`config.mk`:
```
export PLATFORM = asap7
export DESIGN_NAME = alu_arbiter
export DESIGN_NICKNAME = d
export VERILOG_FILES = /design/src/rtl/riscv_32i_defs_pkg.sv /design/src/rtl/alu_intf.sv /design/src/rtl/alu.sv /design/src/rtl/alu_arbiter.sv
export SDC_FILE = /design/constraint.sdc
export NUM_CORES = 1
export LEC_CHECK = 0
export BUFFER_PORTS_ARGS = -buffer_cell BUFx2_ASAP7_75t_R
export CAP_MARGIN = 30
export CORE_ASPECT_RATIO = 1.5
export CORE_MARGIN = 1.5
export CORE_UTILIZATION = 55
export CORNER = TC
export CTS_CLUSTER_DIAMETER = 15
export DETAILED_ROUTE_END_ITERATION = 8
export PLACE_DENSITY_LB_ADDON = 0.08
export SYNTH_ARGS = -nofsm -noshare
export SYNTH_HDL_FRONTEND = slang
export SYNTH_SLANG_ARGS = --single-unit
```
`constraint.sdc`:
```
# times in ps, capacitances in fF
create_clock -name clk -period 690 [get_ports clk]
set_clock_uncertainty 10 [all_clocks]
set_input_delay 103.5 -clock clk [delete_from_list [all_inputs] [get_ports clk]]
set_output_delay 103.5 -clock clk [all_outputs]
set_load 5 [all_outputs]
```
`src/rtl/riscv_32i_defs_pkg.sv`:
```
// Shared RV32I datapath types: the 32-bit machine word and the ALU operation encoding.
package riscv_32i_defs_pkg;

    typedef logic [31:0] word_t;

    typedef enum logic [3:0] {
        ALU_ADD  = 4'd0,
        ALU_SUB  = 4'd1,
        ALU_AND  = 4'd2,
        ALU_OR   = 4'd3,
        ALU_XOR  = 4'd4,
        ALU_SLL  = 4'd5,
        ALU_SRL  = 4'd6,
        ALU_SRA  = 4'd7,
        ALU_SLT  = 4'd8,
        ALU_SLTU = 4'd9
    } alu_op_t;

endpackage

```
`src/rtl/alu_intf.sv`:
```
// Bundle of the ALU port signals, so monitors can observe the ALU inside its parent block.
interface alu_intf;
    import riscv_32i_defs_pkg::*;

    alu_op_t op;
    word_t   a;
    word_t   b;
    word_t   result;
    logic    zero;

    modport dut (input op, a, b, output result, zero);
    modport mon (input op, a, b, result, zero);
endinterface

```
`src/rtl/alu.sv`:
```
// Purely combinational RV32I ALU; shift amounts use the low five bits of operand B.
module alu
    import riscv_32i_defs_pkg::*;
(
    input  alu_op_t     op,
    input  word_t       a,
    input  word_t       b,
    output word_t       result,
    output logic        zero
);

    logic signed [31:0] a_s;
    logic signed [31:0] b_s;

    assign a_s = a;
    assign b_s = b;

    always_comb begin
        result = '0;
        case (op)
            ALU_ADD:  result = a + b;
            ALU_SUB:  result = a - b;
            ALU_AND:  result = a & b;
            ALU_OR:   result = a | b;
            ALU_XOR:  result = a ^ b;
            ALU_SLL:  result = a << b[4:0];
            ALU_SRL:  result = a >> b[4:0];
            ALU_SRA:  result = word_t'(a_s >>> b[4:0]);
            ALU_SLT:  result = {31'd0, a_s < b_s};
            ALU_SLTU: result = {31'd0, a < b};
            default:  result = '0;
        endcase
    end

    assign zero = (result == '0);

endmodule

```
`src/rtl/alu_arbiter.sv`:
```
// Round-robin arbiter sharing one ALU between two requesters (IDLE -> EXEC -> RESP).
// Optional per-requester grant counters are built when ALU_ARBITER_STATS_EN is defined.
module alu_arbiter
    import riscv_32i_defs_pkg::*;
#(
    parameter int NUM_REQ = 2
) (
    input  logic              clk,
    input  logic              rst,
    input  logic [1:0]        req_valid,
    output logic [1:0]        req_ready,
    input  alu_op_t           req_op [NUM_REQ],
    input  word_t             req_a  [NUM_REQ],
    input  word_t             req_b  [NUM_REQ],
    output logic              rsp_valid,
    input  logic              rsp_ready,
    output logic              rsp_id,
    output word_t             rsp_result,
    output logic              rsp_zero,
    output logic [31:0]       grant_cnt [NUM_REQ]
);

    typedef enum logic [1:0] {IDLE, EXEC, RESP} state_t;

    state_t     state, state_nx;
    logic [1:0] grant;
    logic       last_grant;
    logic       id_p0;
    alu_op_t    op_p0;
    word_t      a_p0;
    word_t      b_p0;
    word_t      res_p1;
    logic       zero_p1;

    alu_intf alu_if ();

    // Both valid: the requester not served last wins; otherwise serve whoever asks.
    always_comb begin
        grant = req_valid;
        if (req_valid == 2'b11)
            grant = last_grant ? 2'b01 : 2'b10;
    end

    always_ff @(posedge clk) begin
        if (rst) state <= IDLE;
        else     state <= state_nx;
    end

    always_comb begin
        state_nx = state;
        case (state)
            IDLE:    if (req_valid != 2'b00) state_nx = EXEC;
            EXEC:    state_nx = RESP;
            RESP:    if (rsp_ready) state_nx = IDLE;
            default: state_nx = IDLE;
        endcase
    end

    always_comb begin
        req_ready = 2'b00;
        rsp_valid = 1'b0;
        if (!rst && state == IDLE) req_ready = grant;
        if (state == RESP)         rsp_valid = 1'b1;
    end

    // Stage p0: capture the granted request
    always_ff @(posedge clk) begin
        if (rst) begin
            last_grant <= 1'b1;
            id_p0      <= 1'b0;
        end else if (req_ready != 2'b00) begin
            last_grant <= req_ready[1];
            id_p0      <= req_ready[1];
        end
    end

    always_ff @(posedge clk) begin
        if (req_ready != 2'b00) begin
            op_p0 <= req_op[req_ready[1]];
            a_p0  <= req_a[req_ready[1]];
            b_p0  <= req_b[req_ready[1]];
        end
    end

    assign alu_if.op = op_p0;
    assign alu_if.a  = a_p0;
    assign alu_if.b  = b_p0;

    alu u_alu (
        .op     (alu_if.op),
        .a      (alu_if.a),
        .b      (alu_if.b),
        .result (alu_if.result),
        .zero   (alu_if.zero)
    );

    // Stage p1: register the ALU result for the response
    always_ff @(posedge clk) begin
        if (rst) begin
            res_p1  <= '0;
            zero_p1 <= 1'b0;
        end else if (state == EXEC) begin
            res_p1  <= alu_if.result;
            zero_p1 <= alu_if.zero;
        end
    end

    assign rsp_id     = id_p0;
    assign rsp_result = res_p1;
    assign rsp_zero   = zero_p1;

`ifdef ALU_ARBITER_STATS_EN
    logic [31:0] grant_cnt_q [NUM_REQ];

    always_ff @(posedge clk) begin
        for (int i = 0; i < NUM_REQ; i++) begin
            if (rst)
                grant_cnt_q[i] <= '0;
            else if (req_ready[i] && grant_cnt_q[i] != 32'hFFFF_FFFF)
                grant_cnt_q[i] <= grant_cnt_q[i] + 32'd1;
        end
    end

    assign grant_cnt = grant_cnt_q;
`else
    for (genvar g = 0; g < NUM_REQ; g++) begin : g_no_stats
        assign grant_cnt[g] = '0;
    end
`endif

endmodule
```
* After elaboration in Yosys (flattened, before gate mapping)
Cells that the tools add are included.
** Word-level totals
- Flip-flop bits (word level) :: 105
- Input port bits :: 141
- Output and inout bits :: 101
- Logic and storage cells :: 59
** Operators by class
- Add/sub/neg operators :: 2
- Order comparisons :: 3
- Equal/unequal tests :: 14
- Shift-type cells :: 3
- Multiplexer cells :: 17
- Bitwise logic cells :: 4
- Reduce and logical (&&, ||, !) cells :: 8
** Operators with widths (number)
- $pmux W32 S10 :: 1
- $mux W32 :: 6
- $lt A32 B32 Y1 :: 2
- $add A32 B32 Y32 :: 1
- $and A32 B32 Y32 :: 1
- $logic_not A32 Y1 :: 1
- $or A32 B32 Y32 :: 1
- $shl A32 B5 Y32 :: 1
- $shr A32 B5 Y32 :: 1
- $sshr A32 B5 Y32 :: 1
- $sub A32 B32 Y32 :: 1
- $xor A32 B32 Y32 :: 1
- $eq A4 B3 Y1 const B :: 4
- $mux W4 :: 3
- $mux W2 :: 5
- $eq A4 B2 Y1 const B :: 2
- $eq A4 B4 Y1 const B :: 2
- $pmux W2 S3 :: 1
- $eq A2 B2 Y1 const B :: 2
- $eq A4 B1 Y1 const B :: 1
- $logic_not A4 Y1 :: 1
- $ne A2 B2 Y1 const B :: 2
- $reduce_bool A2 Y1 :: 2
- $eq A2 B1 Y1 const B :: 1
- other kinds (7) :: 7

* Longest topological paths before layout
Gate-level depths: netlist of run 1.
- Depth after elaboration :: 7
- Gate-level depth with buffers :: 18
- Mapped depth without buffers :: 14

* Modules after synthesis
Synthesis of run 1 repeated with hierarchy kept, for this count alone.
** Unflattened totals
- Cells, all modules :: 2270
- Area, all modules :: 246.650 µm²
** By module, submodules not included
- alu :: times used 1, cells an instance 1661, area an instance 172.379 µm², seq. area each 0.000 µm²
- alu_arbiter :: times used 1, cells an instance 609, area an instance 74.271 µm², seq. area each 30.618 µm²

* Worst setup path after synthesis of run 1
Ideal clock, no wire load.
- Path type :: register -> register
- Start point :: register b_p0[0], in the netlist alu_if.b[0]
- End point :: register zero_p1, in the netlist rsp_zero
- Setup time :: 21.0 ps
- Data arrival time :: 605.7 ps
- Data required time :: 659.0 ps
- Path slack :: 53.3 ps
- Stages on the path, launching flop included :: 18
- Path buffers :: 4
- Period minus slack after synthesis :: 636.7 ps
- Cell sequence :: DFFHQNx1 BUFx2 BUFx2 BUFx2 BUFx2 NOR2x1 FAx1 MAJx2 MAJx2 OA211x2 OA21x2 XOR2x2 AO221x1 OR5x1 OR5x1 OR4x1 OR4x1 AOI21x1
** Between the ends
- Word-level cells in the longest chain between the ends :: 3
- Elaborated cells between the ends (all ways) :: 12
- Classes of those cells :: add/sub (2); order compare (2); shift (3); mux (1); bitwise (3); reduce/logical (1)
** Ends and longest elaborated chain
- start: declaration :: line alu_arbiter.sv:31 : word_t b_p0;
- start signal: assignment :: line alu_arbiter.sv:81 : b_p0 <= req_b[req_ready[1]];
- $sub A32 B32 Y32, or another cell as far along :: line alu.sv:22 : ALU_SUB: result = a - b;
- $pmux W32 S10 * :: line alu.sv:20 : case (op)
- $logic_not A32 Y1 * :: line alu.sv:35 : assign zero = (result == '0);
- end signal: assignment :: line alu_arbiter.sv:104 : zero_p1 <= alu_if.zero;
- end: declaration :: line alu_arbiter.sv:33 : logic zero_p1;
Mark *: on every way between the ends. The rest lies on a longest branch, timed or not.
A chain may end at the register's enable or synchronous reset.

* Worst setup path in the final report of run 1
- Start point :: register b_p0[1], in the netlist alu_if.b[1]
- End point :: register zero_p1, in the netlist rsp_zero
Same word-level chain as after synthesis.

==> key figures, run 1 <==
Yosys
  • Cell accounting for the most synthesized area: DFFHQNx1
  • Seq/Total Area, Yosys: between 10% and 20%
  • Synth top area cells: DFFHQNx1 (13%), BUFx2 (7.5%), OA211x2 (7.1%), AO21x1 (6.8%), OA21x2 (6.4%)
  • #FFs+latches synth: approximately 110
  • Top cell type's share of synthesized area: a little over an eighth
  • Mapped Area: roughly 230 µm²
  • Syn Inst Count: 2,067
  • Post-synth ARST share: 0%
  • Main synth FF type: DFFHQNx1
  • Unique masters post-synth: 47
  • Avg Synthesized Cell Area: approximately 0.11 µm²
  • Yosys warns: 1

Routing
  • DRC Markers: 0
  • Vias: 21,700
  • Detail Route M4 WL: 992 µm
  • Detailed Routing Iterations Pass 1: 4
  • M2 wire length: around 2.4 mm
  • Wire length on M3: ~3.9 mm
  • Average routed wire per standard cell: 3.42 µm
  • Initial detailed-routing violation count: around 670
  • Via-per-instance ratio: about 9.3
  • Final WL: just under 8 mm
  • Final ANT Viol Nets: 0

GRT
  • GRT M4 Usage: under 10%
  • Global route hottest layer: M3
  • Total GRT Usage: between 10% and 20%
  • Grt total ovfl: 0
  • Vias in the first global route: approximately 19,000
  • Global routing usage on M3: roughly a third
  • First-pass GRT wire length: around 11 mm
  • Pin count of the biggest net entering global routing: 75
  • M2 Use GR: between 30% and 40%

Place
  • Detailed placement HPWL: ~6.4 mm
  • RD Place Congestion: between 0.6 and 0.7
  • Placed instance count: approximately 2,300
  • Buffers added on ports: about 180
  • Placed Area: 239 µm²

Floorplanning
  • Initial Util: between 50% and 60%
  • Die width: roughly 20 µm
  • IO Count: 242
  • Die Span Y: around 28 µm
  • Die area: roughly 550 µm²
  • CORE AREA: about 410 µm²
  • FP Rows: 92

Power and ir drop
  • Worst vdd ir: roughly 3.5 mV
  • Leak: between 150 and 200 nW
  • Pwr dens: about 8000 nW/µm²

Clock tree
  • Clock transition at the registers of the reported paths: 26 ps
  • Clk sinks: between 100 and 150
  • H-tree levels: 3
  • Post-CTS sizing: 0
  • Worst-Skew Late Latency: about 64 ps
  • Max clock buf depth: 2
  • Post-CTS Hold Buffers: 0
  • Root Buffer: BUFx8
  • CTS tree: built
  • CTS Buf Count: 9
  • Setup Buffers After CTS: 0

STA
  • Slew headroom: about two fifths
  • Fmax: roughly 1500 MHz
  • Period utilisation layout: 95.2%
  • Post-layout min period: between 600 and 700 ps
  • RSZ-0062 raised after global routing: no
  • Setup violators final: 0
  • Slew Viols, Final: 0
  • Setup Total Neg Slack: 0 ps
  • Final Hold Viols: 0
  • Slew at the pin closest to its max-slew limit: 191 ps

Worst setup path
  • Worst Path Required: 728 ps
  • Data arrival time of the critical path: about 700 ps
  • Startpoint Class: register
  • Crit Path Category: reg -> reg
  • Endpoint class of the critical path: register
  • Critical Path Fanout Max: just over 70

Run
  • Max_cap viols: 0

Final layout
  • Fin area: 242 µm²
  • Final #Nets: 2,274
  • Post-Layout Cell Count: roughly 2,300
  • Antenna cells: 0
  • Share of layout cells above drive strength 1: approximately 45%
  • Synthesis-to-layout area growth: 5.12%

Min path
  • HP Class: in -> reg

Run status
  • Status: finished clean
cells in the mapped netlist, types with 6 or more instances:
| cell type | n |
|---|---|
| BUFx2 | 237 |
| AO21x1 | 179 |
| OA21x2 | 144 |
| OA211x2 | 140 |
| AND2x2 | 135 |
| INVx1 | 123 |
| NAND2x1 | 107 |
| DFFHQNx1 | 105 |
| NOR2x1 | 83 |
| OR2x2 | 83 |
| OA22x2 | 80 |
| OR3x1 | 64 |
| AO221x1 | 53 |
| AO22x1 | 50 |
| AND3x1 | 48 |
| OAI21x1 | 47 |
| OR4x1 | 46 |
| AOI21x1 | 45 |
| MAJx2 | 38 |
| AO32x1 | 35 |
| XNOR2x2 | 33 |
| AND4x1 | 28 |
| XOR2x2 | 21 |
| AOI22x1 | 19 |
| AOI221x1 | 18 |
| AOI211x1 | 16 |
| OAI22x1 | 9 |
| BUFx3 | 8 |
| NAND3x1 | 8 |
| OR5x1 | 8 |
| AND5x1 | 7 |
| AO211x2 | 7 |
| NOR3x1 | 7 |
| AO222x2 | 6 |
metal layers:
| layer | part of all wire [%] | vias up |
|---|---|---|
| M1 | - | 7676 |
| M5 | 7.1 | 14 |
| M4 | 13 | 360 |
| M2 | 30 | 11600 |
| M6 | 0.16 | 8 |
| M3 | 50 | 2046 |
| M7 | 0.47 | - |
final cells by class:
type                       count  area, µm²
clock buffer                   9       1.57
clock inverter                 7       1.59
fill                        2402        172
inverter                     125       5.51
multi-input combinational   1584        175
sequential                   105       30.7
tap                          184       5.37
tie                           64       2.80
timing repair buffer         242       19.3
stage by stage:
stage                     utilization (%)  hold WS (ps)  total power [mW]  setup slack [ps]
after floorplan                         -          48.4              1.56              53.3
after global placement               57.7          52.5              1.76              94.8
after detailed placement             57.7          52.5              1.77              87.4
after CTS                            58.5          48.3              1.90              86.4
after global routing                 58.5          46.2              1.97              39.9
final                                58.5          50.4              1.93              33.0
where the power goes:
part           internal, mW  switching [mW]
Clock                0.0536          0.0807
Combinational         0.665           0.808
Sequential            0.240          0.0837
cell usage in the layout, fill, tap and decap left out, drive strengths merged, types with 2 or more instances in the layout:
cell type  instances
OAI22              9
AND5               7
OA211            140
FA                 2
DFFHQN           105
AND4              28
CKINVDC            3
BUF              251
TIELO             64
INV              129
XNOR2             37
AO21             179
OA22              80
AO32              36
OA21             144
OA221              4
MAJ               38
OR2               83
OA33               2
OA31               3
AOI21             45
XOR2              21
NOR2              83
OR4               46
OR5                8
OR3               64
AOI22             19
AO31               2
AO22              50
AND3              48
AO222              6
AND2             136
NAND3              8
AOI221            18
AOI211            16
AO221             53
OAI21             47
NAND2            107
NOR3               7
AO211              7
flip-flops by register name (all words and copies together) (netlist names):
name        count
a_p0           32
alu_if.b       32
alu_if.op       4
last_grant      1
rsp_id          1
rsp_result     32
rsp_zero        1
state           2
critical path, stage by stage (launching register included):
cell and delay, ps:
DFFHQNx2 68, BUFx6f 35, NAND2x1 68, NOR2x1 36, AO222x2 51, AO221x1 40, AND2x2 28, OR5x1 38
OR3x1 34, OR5x1 40, OR5x1 50, OR4x1 39, OR4x1 39, AOI21x1 13
cell families after synthesis:
family	count (synthesis)	synth area share, %
adders and majority gates	40	2.34
and+or+nand+nor	625	24.9
xor gates and xnor gates	58	4.06
DFF	105	13.3
other	1	0.0190
buffers and inverters	377	10.6
AOI/OAI and AO/OA	861	44.8
final timing paths:
kind | cells past startpoint | endpoint | slack (ps) | startpoint
max | 13 | rsp_zero | 33 | alu_if.b[1]
min | 2 | alu_if.b[17] | 50 | req_b[49]
max reg2reg | 13 | rsp_zero | 33 | alu_if.b[1]
min reg2reg | 1 | rsp_result[3] | 53 | rsp_result[3]
(Power assumes the default switching activity.)
==> run 2: changes to the inputs <==
- MAX_ROUTING_LAYER: unset -> M5
==> run 2 against run 1 <==
Against the previous run:
- register-to-register slack improved by 29 ps
- core utilization increased by 0.091 points
- combinational power about the same
- first-iteration DRC count rose by 2.1%
- critical path type unchanged
- critical endpoint unchanged
- largest cell class unchanged
==> key figures, run 2 (same netlist as run 1, synthesis figures left out) <==
Run status
  • Status: finished clean

Power and ir drop
  • Leak: 199 nW (about the same)
  • Pwr dens: 7970 nW/µm² (about the same)
  • Worst vdd ir: 3.80 mV (+7.1%)

Worst setup path
  • Data arrival time of the critical path: 668 ps (-27 ps)
  • Startpoint Class: register
  • Crit Path Category: reg -> reg
  • R2R Path Start: alu_if.b[1]
  • R2R cell count: 13 (unchanged)
  • CP dominant cell by count: OR5x1
  • Endpoint class of the critical path: register
  • R2r endpoint: rsp_zero
  • Combined buffer and inverter count along the critical path: 1 (unchanged)
  • Critical path's slowest cell: DFFHQNx2
  • Delay-heaviest family, CP: simple AND/OR/NAND/NOR gates
  • R2r setup slk: 62 ps (+29 ps)
  • Worst path max stage delay: 68 ps (about the same)
  • Worst Path Required: 730 ps (+2 ps)
  • Critical Path Fanout Max: 72 (unchanged)
  • Critical-path cell list: BUFx6f -> NAND2x1 -> NOR2x1 -> AO222x2 -> AO221x1 -> AND2x2 -> OR5x1 -> OR3x1 -> OR5x1 -> OR5x1 -> OR4x1 -> OR4x1 -> AOI21x1

Clock tree
  • Worst-Skew Late Latency: 66 ps (+2 ps)
  • H-tree levels: 3 (unchanged)
  • Post-CTS sizing: 0 (unchanged)
  • Max clock buf depth: 2 (unchanged)
  • CTS Buf Count: 9 (unchanged)
  • CTS tree: built
  • Post-CTS Hold Buffers: 0 (unchanged)
  • Root Buffer: BUFx8
  • Clock transition at the registers of the reported paths: 27 ps (about the same)
  • Setup Buffers After CTS: 0 (unchanged)
  • Clk sinks: 105 (unchanged)

Final layout
  • Share of layout cells above drive strength 1: 45.2% (unchanged)
  • Highest-count cells in the layout ignoring fill and taps: AO21x1 (179), BUFx2 (177), OA21x2 (144)
  • # fillers: 2,411 (+0.37%)
  • Post-Layout Cell Count: 2,320 (unchanged)
  • Most common cell after layout, fill and taps aside: AO21x1
  • Synthesis-to-layout area growth: 5.28%
  • Final #Nets: 2,274 (unchanged)
  • Antenna cells: 0 (unchanged)

Place
  • Placed instance count: 2,304 (unchanged)
  • RD Place Congestion: 0.782 (+12%)
  • Detailed placement HPWL: 6.43 mm (-0.12%)
  • Buffers added on ports: 177 (unchanged)
  • Dpl ws: 88.6 ps (+1.26 ps)

Routing
  • Final WL: 7.92 mm (about the same)
  • Final ANT Viol Nets: 0 (unchanged)
  • Via-per-instance ratio: 9.35 (+0.14%)
  • Average routed wire per standard cell: 3.42 µm (about the same)
  • Detailed Routing Iterations Pass 1: 4 (unchanged)
  • DRC Markers: 0 (unchanged)
  • Initial detailed-routing violation count: 680 (+2.1%)
  • Vias: 21,700 (+0.14%)

Floorplanning
  • IO Count: 242 (unchanged)
  • Die area: 553 µm² (unchanged)
  • FP Rows: 92 (unchanged)
  • Die Span Y: 28.1 µm (unchanged)
  • Die width: 19.7 µm (unchanged)
  • Initial Util: 55.6% (unchanged)
  • CORE AREA: 414 µm² (unchanged)

GRT
  • Pin count of the biggest net entering global routing: 75 (unchanged)
  • Vias in the first global route: 18,900 (-0.19%)
  • Grt total ovfl: 0 (unchanged)
  • First-pass GRT wire length: 11.3 mm (+0.13%)
  • Total GRT Usage: 21.4% (+4.9 points)

STA
  • Final Hold Viols: 0 (unchanged)
  • Slew headroom: 40.5% (+0.072 points)
  • Fmax: 1590 MHz (+4.7%)
  • Final WS setup: 62.2 ps (+29.3 ps)
  • Setup violators final: 0 (unchanged)
  • Setup Total Neg Slack: 0 ps (unchanged)
  • Period utilisation layout: 91.0% (-4.2 points)
  • Slew at the pin closest to its max-slew limit: 191 ps (-0.229 ps)
  • RSZ-0062 raised after global routing: no
  • Slew Viols, Final: 0 (unchanged)
  • Post-layout min period: 628 ps (-29.3 ps)

Min path
  • Hold Crit Depth: 2 (unchanged)
  • HP Class: in -> reg
  • HP Start: req_a[42]
  • WHS Endpoint: a_p0[10]

Run
  • Max_cap viols: 0 (unchanged)
run 2: per-layer routing:
metal  wire length [µm]  share of wire, %  global-route usage, %  up-vias
M1                    -                 -                      -     7675
M3                 4050                51                   36.1     2020
M6                    0                 0                      -        0
M2                 2510                32                   34.1    11700
M5                  463               5.8                   5.72        0
M7                    0                 0                      -        -
M4                  904                11                   3.43      318
run 2: through the flow:
step	area (µm²)	total power [mW]	util (%)	hold WS, ps
floorplan	233	1.56	-	48.4
global placement	239	1.76	57.7	52.1
detailed placement	239	1.77	57.7	51.5
CTS	243	1.90	58.6	46.2
global route	243	1.97	58.6	44.8
finish	243	1.93	58.6	46.9
run 2: where the power goes:
part | leakage [nW] | total (mW) | switching, mW | internal (mW)
clock | 3.38 | 0.135 | 0.0813 | 0.0537
combinational | 172 | 1.47 | 0.809 | 0.665
sequential | 24.1 | 0.325 | 0.0847 | 0.240
run 2: area by class of cell:
class                   instances  area (µm²)  area share [%]
repair buffers                242        19.3            7.97
well taps                     184        5.37            2.21
inverters                     125        5.51            2.27
clock inverters                 7        1.97           0.811
flip-flops and latches        105        30.7            12.6
multi-input cells            1584         175            72.3
clock buffers                   9        1.57           0.649
tie cells                      64        2.80            1.15
run 2: worst max path at each step:
stage | startpoint | end | slack, ps | cells after the start
after floorplan | alu_if.b[0] | rsp_zero | 53 | 17
after global placement | alu_if.b[1] | rsp_zero | 95 | 12
after detailed placement | alu_if.b[1] | rsp_zero | 89 | 12
after CTS | alu_if.b[1] | rsp_zero | 83 | 13
after global routing | alu_if.b[1] | rsp_zero | 48 | 13
final | alu_if.b[1] | rsp_zero | 62 | 13
==> run 3: changes to the inputs <==
- CTS_BUF_LIST: unset -> BUFx2_ASAP7_75t_R
- SKIP_LAST_GASP: unset -> 1
==> run 3 against run 2 <==
Against the previous run:
- combinational power about the same
- non-clock buffer count is the same
- register-to-register slack got worse by 12 ps
- via count increased by 0.38%
- sequential power hardly changed
- first-iteration DRC count down 0.59%
- count of clock-buffer cells in the layout did not move
- maximum frequency is 1.9% lower
- routed wire length grew 0.14%
- die area unchanged
- power shrank 1.7%
==> key figures, run 3 (same netlist as run 1, synthesis figures left out) <==
Clock tree
  • H-tree levels: 3 (unchanged)
  • Clk sinks: 105 (unchanged)
  • Worst-Skew Late Latency: 92 ps (+26 ps)
  • Setup Buffers After CTS: 0 (unchanged)
  • Post-CTS sizing: 0 (unchanged)
  • CTS tree: built
  • Post-CTS Hold Buffers: 0 (unchanged)
  • Root Buffer: BUFx2
  • Clock transition at the registers of the reported paths: 70 ps (+43 ps)
  • CTS Buf Count: 9 (unchanged)
  • Max clock buf depth: 2 (unchanged)

Routing
  • Vias: 21,800 (+0.38%)
  • Average routed wire per standard cell: 3.42 µm (+0.14%)
  • Final WL: 7.94 mm (+0.14%)
  • Detailed Routing Iterations Pass 1: 5 (+1)
  • Initial detailed-routing violation count: 676 (-0.59%)
  • DRC Markers: 0 (unchanged)
  • Final ANT Viol Nets: 0 (unchanged)
  • Via-per-instance ratio: 9.39 (+0.38%)

Power and ir drop
  • Pwr dens: 7860 nW/µm² (-1.3%)
  • Leak: 198 nW (-0.77%)
  • Worst vdd ir: 3.48 mV (-8.4%)

GRT
  • Grt total ovfl: 0 (unchanged)
  • Global route hottest layer: M3
  • M2 Use GR: 34.3% (+0.21 points)
  • Vias in the first global route: 18,900 (-0.16%)
  • Pin count of the biggest net entering global routing: 75 (unchanged)
  • Total GRT Usage: 21.4% (about the same)
  • First-pass GRT wire length: 11.3 mm (about the same)
  • Global routing usage on M3: 36.1% (about the same)
  • GRT M4 Usage: 3.24% (-0.18 points)

Final layout
  • Synthesis-to-layout area growth: 4.88%
  • Highest-count cells in the layout ignoring fill and taps: BUFx2 (186), AO21x1 (179), OA21x2 (144)
  • Antenna cells: 0 (unchanged)
  • Most common cell after layout, fill and taps aside: BUFx2
  • Final #Nets: 2,274 (unchanged)
  • Flip-flop and latch area: 30.7 µm² (unchanged)
  • Core Util, Final: 58.3% (-0.22 points)
  • Area of the multi-input gates: 175 µm² (unchanged)
  • # fillers: 2,416 (+0.21%)
  • Share of layout cells above drive strength 1: 45.2% (unchanged)

STA
  • Slew at the pin closest to its max-slew limit: 191 ps (+0.541 ps)
  • Setup Total Neg Slack: 0 ps (unchanged)
  • Slew headroom: 40.3% (-0.17 points)
  • Fmax: 1560 MHz (-1.9%)
  • RSZ-0062 raised after global routing: no
  • Slew Viols, Final: 0 (unchanged)
  • Final Hold Viols: 0 (unchanged)
  • Post-layout min period: 640 ps (+12.4 ps)
  • Period utilisation layout: 92.8% (+1.8 points)
  • Setup violators final: 0 (unchanged)

Place
  • Detailed placement HPWL: 6.43 mm (unchanged)
  • Buffers added on ports: 177 (unchanged)
  • RD Place Congestion: 0.782 (unchanged)

Floorplanning
  • CORE AREA: 414 µm² (unchanged)
  • Die width: 19.7 µm (unchanged)
  • Die area: 553 µm² (unchanged)
  • Initial Util: 55.6% (unchanged)
  • Die Span Y: 28.1 µm (unchanged)
  • IO Count: 242 (unchanged)
  • FP Rows: 92 (unchanged)

Run
  • Max_cap viols: 0 (unchanged)

Worst setup path
  • Startpoint Class: register
  • Data arrival time of the critical path: 702 ps (+34 ps)
  • Critical Path Fanout Max: 72 (unchanged)
  • Endpoint class of the critical path: register
  • Crit Path Category: reg -> reg
  • Worst Path Required: 752 ps (+22 ps)

Run status
  • Status: finished clean

Min path
  • HP Class: in -> reg
[run 3: cell types whose count changed in the layout (fill, tap and decap cells not counted)]
cell	delta
BUFx2	+9
BUFx8	-9
[run 3: final timing paths]
kind,cells past startpoint,startpoint,to,slack [ps]
max reg2reg,13,alu_if.b[1],rsp_zero,50
max,13,alu_if.b[1],rsp_zero,50
min reg2reg,1,rsp_result[4],rsp_result[4],50
min,2,req_a[42],a_p0[10],11
[run 3: critical path: stages (launching register included)]
cell,delay [ps]
DFFHQNx2,78
BUFx6f,42
NAND2x1,55
NOR2x1,32
AO222x2,51
AO221x1,42
AND2x2,28
OR5x1,37
OR3x1,35
OR5x1,40
OR5x1,49
OR4x1,39
OR4x1,39
AOI21x1,13
[run 3: power by group]
group	internal, mW	leakage (nW)	total (mW)	switching, mW
clock network	0.0237	1.84	0.104	0.0798
logic	0.664	172	1.47	0.809
registers	0.239	24.1	0.324	0.0843
total	0.927	198	1.90	0.973
[run 3: layout make-up]
cell class,count,share of cell area [%]
Inverter,125,2.28
Tie cell,64,1.16
Timing Repair Buffer,242,8.00
Tap cell,184,2.22
Clock inverter,7,0.814
Multi-Input combinational cell,1584,72.6
Clock buffer,9,0.271
Sequential cell,105,12.7
[run 3: per-stage QoR]
stage	cell area, µm²	setup WS (ps)	power [mW]	hold slack (ps)	cells
6_report	242	49.9	1.90	10.8	2320
5_1_grt	242	32.2	1.94	1.70	2320
4_1_cts	242	70.2	1.87	10.9	2320
3_5_place_dp	239	88.6	1.77	51.5	2304
3_3_place_gp	239	94.9	1.76	52.1	2304
2_1_floorplan	233	53.3	1.56	48.4	2130
[run 3: per-layer routing]
metal	routed length, µm	up-vias
M7	0	-
M6	0	0
M5	461	0
M4	946	308
M3	4050	2045
M2	2470	11700
M1	-	7675
